<file path="src/rtl/mips_defs.sv">
// Shared writeback definitions: register-address width, the r0 constant and the
// writeback entry layout used for MDU results.
package mips_defs;
  localparam int unsigned REG_ADDR_W = 5;
  localparam logic [REG_ADDR_W-1:0] ZERO_REG = 5'd0;
  localparam int unsigned DATA_W = 32;

  typedef struct packed {
    logic                  valid;
    logic [REG_ADDR_W-1:0] wreg;
    logic [DATA_W-1:0]     data;
  } wb_entry_t;
endpackage

</file>
<file path="src/rtl/wb_port_arbiter_fifo.sv">
// MDU result queue: circular buffer with per-entry valid bits, kill-by-register
// and two combinational "valid entry targets register q" match outputs.
module wb_fifo
  import mips_defs::*;
#(
  parameter int unsigned WIDTH = 32,
  parameter int unsigned DEPTH = 2
) (
  input  logic                  clk,
  input  logic                  rst,
  input  logic                  i_enq,
  input  logic [REG_ADDR_W-1:0] i_enq_reg,
  input  logic [WIDTH-1:0]      i_enq_data,
  input  logic                  i_deq,
  input  logic                  i_kill,
  input  logic [REG_ADDR_W-1:0] i_kill_reg,
  input  logic [REG_ADDR_W-1:0] i_qa,
  input  logic [REG_ADDR_W-1:0] i_qb,
  output logic                  o_head_valid,
  output logic [REG_ADDR_W-1:0] o_head_reg,
  output logic [WIDTH-1:0]      o_head_data,
  output logic                  o_empty,
  output logic                  o_full,
  output logic                  o_match_a,
  output logic                  o_match_b
);
  localparam int unsigned AW = $clog2(DEPTH);
  localparam int unsigned CW = AW + 1;

  logic [DEPTH-1:0]      r_valid;
  logic [REG_ADDR_W-1:0] r_reg  [DEPTH];
  logic [WIDTH-1:0]      r_data [DEPTH];
  logic [AW-1:0]         r_head;
  logic [AW-1:0]         r_tail;
  logic [CW-1:0]         r_count;

  always_ff @(posedge clk or posedge rst) begin
    if (rst) begin
      r_valid <= '0;
      r_head  <= '0;
      r_tail  <= '0;
      r_count <= '0;
      for (int unsigned i = 0; i < DEPTH; i++) begin
        r_reg[i]  <= '0;
        r_data[i] <= '0;
      end
    end else begin
      for (int unsigned i = 0; i < DEPTH; i++) begin
        if (i_kill && (r_reg[AW'(i)] == i_kill_reg)) r_valid[AW'(i)] <= 1'b0;
      end
      // Slots leaving the queue lose their valid bit so matches see only live entries.
      if (i_deq) begin
        r_valid[r_head] <= 1'b0;
        r_head          <= r_head + 1'b1;
      end
      if (i_enq) begin
        r_valid[r_tail] <= 1'b1;
        r_reg[r_tail]   <= i_enq_reg;
        r_data[r_tail]  <= i_enq_data;
        r_tail          <= r_tail + 1'b1;
      end
      case ({i_enq, i_deq})
        2'b10:   r_count <= r_count + 1'b1;
        2'b01:   r_count <= r_count - 1'b1;
        default: r_count <= r_count;
      endcase
    end
  end

  always_comb begin
    o_match_a = 1'b0;
    o_match_b = 1'b0;
    for (int unsigned i = 0; i < DEPTH; i++) begin
      if (r_valid[AW'(i)] && (r_reg[AW'(i)] == i_qa)) o_match_a = 1'b1;
      if (r_valid[AW'(i)] && (r_reg[AW'(i)] == i_qb)) o_match_b = 1'b1;
    end
  end

  assign o_head_valid = r_valid[r_head];
  assign o_head_reg   = r_reg[r_head];
  assign o_head_data  = r_data[r_head];
  assign o_empty      = (r_count == '0);
  assign o_full       = (r_count == CW'(DEPTH));
endmodule

</file>
<file path="src/rtl/wb_port_arbiter.sv">
// Writeback stage owning the register-file write port: pipeline results win,
// MDU results queue and drain on idle cycles, r0 writes are filtered out.
module wb_port_arbiter
  import mips_defs::*;
#(
  parameter int unsigned WIDTH      = 32,
  parameter int unsigned FIFO_DEPTH = 2
) (
  input  logic                  clk,
  input  logic                  rst,
  input  logic                  pipe_valid,
  input  logic [REG_ADDR_W-1:0] pipe_wreg,
  input  logic [WIDTH-1:0]      pipe_wdata,
  input  logic                  mdu_valid,
  input  logic [REG_ADDR_W-1:0] mdu_wreg,
  input  logic [WIDTH-1:0]      mdu_wdata,
  output logic                  mdu_ready,
  input  logic [REG_ADDR_W-1:0] q_a,
  input  logic [REG_ADDR_W-1:0] q_b,
  output logic                  pend_a,
  output logic                  pend_b,
  output logic                  rf_we,
  output logic [REG_ADDR_W-1:0] rf_waddr,
  output logic [WIDTH-1:0]      rf_wdata
);
  logic                  w_pipe_eff;
  logic                  w_mdu_xfer;
  logic                  w_enq;
  logic                  w_deq;
  logic                  w_head_valid;
  logic [REG_ADDR_W-1:0] w_head_reg;
  logic [WIDTH-1:0]      w_head_data;
  logic                  w_empty;
  logic                  w_full;
  logic                  w_match_a;
  logic                  w_match_b;

  assign w_pipe_eff = pipe_valid && (pipe_wreg != ZERO_REG);
  assign w_mdu_xfer = mdu_valid && mdu_ready;
  // A same-cycle pipe write to the same register supersedes the older MDU result.
  assign w_enq = w_mdu_xfer && (mdu_wreg != ZERO_REG) &&
                 !(w_pipe_eff && (mdu_wreg == pipe_wreg));
  assign w_deq = !w_pipe_eff && !w_empty;

  wb_fifo #(
    .WIDTH(WIDTH),
    .DEPTH(FIFO_DEPTH)
  ) u_fifo (
    .clk         (clk),
    .rst         (rst),
    .i_enq       (w_enq),
    .i_enq_reg   (mdu_wreg),
    .i_enq_data  (mdu_wdata),
    .i_deq       (w_deq),
    .i_kill      (w_pipe_eff),
    .i_kill_reg  (pipe_wreg),
    .i_qa        (q_a),
    .i_qb        (q_b),
    .o_head_valid(w_head_valid),
    .o_head_reg  (w_head_reg),
    .o_head_data (w_head_data),
    .o_empty     (w_empty),
    .o_full      (w_full),
    .o_match_a   (w_match_a),
    .o_match_b   (w_match_b)
  );

  assign mdu_ready = !w_full;
  assign pend_a    = (q_a != ZERO_REG) && w_match_a;
  assign pend_b    = (q_b != ZERO_REG) && w_match_b;

  always_ff @(posedge clk or posedge rst) begin
    if (rst) begin
      rf_we    <= 1'b0;
      rf_waddr <= '0;
      rf_wdata <= '0;
    end else if (w_pipe_eff) begin
      rf_we    <= 1'b1;
      rf_waddr <= pipe_wreg;
      rf_wdata <= pipe_wdata;
    end else if (w_deq && w_head_valid) begin
      rf_we    <= 1'b1;
      rf_waddr <= w_head_reg;
      rf_wdata <= w_head_data;
    end else begin
      rf_we <= 1'b0;
    end
  end
endmodule
</file>
<file path="config.mk">
export PLATFORM = asap7
export DESIGN_NAME = wb_port_arbiter
export DESIGN_NICKNAME = d
export VERILOG_FILES = /design/src/rtl/mips_defs.sv /design/src/rtl/wb_port_arbiter_fifo.sv /design/src/rtl/wb_port_arbiter.sv
export SDC_FILE = /design/constraint.sdc
export NUM_CORES = 1
export LEC_CHECK = 0
export BUFFER_PORTS_ARGS = -buffer_cell BUFx2_ASAP7_75t_R
export CORE_UTILIZATION = 50
export CORNER = TC
export DETAILED_ROUTE_END_ITERATION = 8
export MAX_ROUTING_LAYER = M5
export PLACE_DENSITY = 0.77
export SLEW_MARGIN = 0
export SYNTH_ARGS = -nofsm -noshare
export SYNTH_HDL_FRONTEND = slang
export SYNTH_SLANG_ARGS = --single-unit
</file>
<file path="constraint.sdc">
# times in ps, capacitances in fF
create_clock -name clk -period 740 [get_ports clk]
set_clock_uncertainty 10 [all_clocks]
set_input_delay 37 -clock clk [delete_from_list [all_inputs] [get_ports clk]]
set_output_delay 37 -clock clk [all_outputs]
set_load 1 [all_outputs]
</file>
==> metrics <==
largest net degree at the start of global routing=64; WHS=between 4 and 5 ps; Worst setup EP type=flop; largest family of logic cells by synthesized area=simple AND/OR/NAND/NOR gates; fmax=roughly 2200 MHz; most common cell after layout, fill and taps aside=BUFx2; Mean Syn Cell Area=roughly 0.14 um2; Leakage=88.6 nW; PwrDens=9200 nW/um2; Rows=50; worst-path cell chain=NAND2x1, OA211x2, BUFx3, OA211x2, OR3x1, OA21x2, BUFx2; status=complete, no violations; routability cong.=roughly 0.6; Startpoint Class=flop; WL/cell=around 1.8 um; Layout Nets=approximately 1,200; RSZ-0062 raised after global routing=no; TritonCTS clock tree=done; simple-gate area share of the yosys netlist=20.1%; post-route cell area=129 um2; CP max stage cell=OA211x2; Largest register FFs=64; vias in the first global route=about 7,000; Synth Instances=661; ys flop type=DFFASRHQNx1; I/O Buffers=around 130; critical path's most frequent cell=OA211x2; Worst Setup Path Type=flop to flop; # placed instances=between 900 and 1,000; DRT iter0 DRCs=119; share of cells above drive strength 1=~50%; DRC Markers=0; DR pass1 iterations=4; leading cell types in the layout, fill and taps excluded=326 x BUFx2, 118 x NAND2x1, 118 x DFFASRHQNx1, 118 x TIEHIx1, 114 x OA21x2; total number of yosys warnings=1; sequential-to-total area share from yosys stat=a little under half; clock buffer depth=2; io pins=129; Total GRT Usage=13.3%; Max-cap violations=0; xor/xnor share of the synthesized area=under 10%; dpl hpwl=around 1.3 mm; IR drop worst, VDD=roughly 0.0029 V; final setup fails=0; DP Area=between 100 and 150 um2; WL final=about 2.1 mm; worst-skew pair later-pin latency=roughly 81 ps; Compound-Gate Fraction of Synth Area=approximately 20%; register area=between 40 and 50 um2; core area=between 150 and 200 um2; Final ANT Viol Nets=0; P&R area growth vs syn=34.8%; first-pass GRT wire length=about 3.3 mm; Post-Syn Area=95.5 um2; fill count=918; Buf/Inv on CP=2; Synth cell types=33; max_slew headroom=between 10% and 20%; Worst-path clk slew=14 ps; Vias per Instance=roughly 6.3; synthesized-area fraction occupied by adder cells=0%; WP data arrival=around 510 ps; fin. max-slew vios=0; gr ovfl total=0; Worst Hold Class=input port to flop; CP required=around 800 ps; Worst Tran Pin Value=between 200 and 300 ps; DIE HEIGHT=15.8 um; #FFs+latches synth=around 120; crit share post-route=62.4%; FFs w/ async S/R, synth=100%; Max FO, Critical Path=between 40 and 50; DIE WIDTH=approximately 16 um; Antenna Cells=0; initial core utilization=between 50% and 60%; Root Buffer=BUFx4; Die Footprint=approximately 250 um2; H-tree depth=4; via count=7,498; TNS Setup=0 ps; Crit path max-delay family=compound AO/OA/AOI/OAI gates; final hold vios=0; area of the multi-input gates=about 43 um2; Worst path max stage delay=roughly 110 ps; Post-Layout Cell Count=~1,200; clock sinks=roughly 120; Num CTS Buffers=17; fin crit period=between 400 and 500 ps
==> synthesized netlist by cell type, drive strengths merged (4+ instances only) <==
library cell / count / area share, %
AO21: 4 / 0.37
BUF: 43 / 4.4
DFFASRHQN: 118 / 47
INV: 85 / 3.9
NAND2: 118 / 11
NOR2: 38 / 3.5
OA21: 114 / 12
OA211: 39 / 4.8
OR3: 37 / 3.4
XNOR2: 18 / 3.0
XOR2: 12 / 2.0
==> cell type report <==
class                           count  area share [%]
Tie cell                          118            4.01
Clock buffer                       30            4.16
Inverter                           85            2.92
Multi-Input combinational cell    414            33.3
Tap cell                          100            2.27
Sequential cell                   118            34.7
Timing Repair Buffer              328            18.6
==> logic make-up after synthesis <==
logic type      after synthesis
other cells                   1
flops                       118
xor+xnor                     30
simple gates                213
compound gates              171
buf+inv                     128
==> worst paths after layout <==
path	to	start	cells after the start	slack [ps]
setup / recovery	rf_wdata[31]	u_fifo.r_count[0]	7	278
hold / removal	u_fifo.r_data[34]	mdu_wdata[2]	4	5
setup reg to reg	rf_wdata[31]	u_fifo.r_count[0]	7	278
hold reg to reg	u_fifo.r_valid[1]	u_fifo.r_valid[1]	1	53
max in group asynchronous	rf_wdata[0]	rst	5	542
min in group asynchronous	rf_wdata[12]	rst	4	8
==> routing by layer <==
metal / global-route usage (%) / part of all wire, % / wire (um) / vias to the layer above
M7: - / 0 / 0 / -
M6: - / 0 / 0 / 0
M5: 3.19 / 3.9 / 82 / 0
M4: 3.39 / 9.5 / 198 / 98
M3: 21.2 / 51 / 1060 / 441
M2: 22.2 / 36 / 753 / 4071
M1: - / - / - / 2888
==> report_power, final <==
group	internal [mW]	total [mW]	switching (mW)	leakage (nW)
registers	0.330	0.418	0.0878	22.2
clock network	0.144	0.216	0.0718	7.73
logic	0.313	0.550	0.237	58.7
total	0.787	1.18	0.397	88.6
==> worst reg2reg max path: stages (launching register included) <==
cell         delay (ps)
DFFASRHQNx1          80
NAND2x1              34
OA211x2             112
BUFx3                96
OA211x2              52
OR3x1                19
OA21x2               22
BUFx2                18
==> stage by stage <==
| step | worst slack [ps] | power [mW] | util [%] |
|---|---|---|---|
| finish | 278 | 1.18 | 69.3 |
| global route | 267 | 1.22 | 69.3 |
| CTS | 299 | 1.18 | 68.1 |
| detailed placement | 298 | 0.937 | 58.8 |
| global placement | 300 | 0.933 | 58.8 |
| floorplan | 377 | 0.874 | - |
==> timing repair <==
item | 4_1_cts | 5_1_grt
resized for setup | 0 | 0
setup buffers | 0 | 0
hold endpoints to repair | 169 | 34
hold buffers | 164 | 30
(Power assumes the default switching activity.)
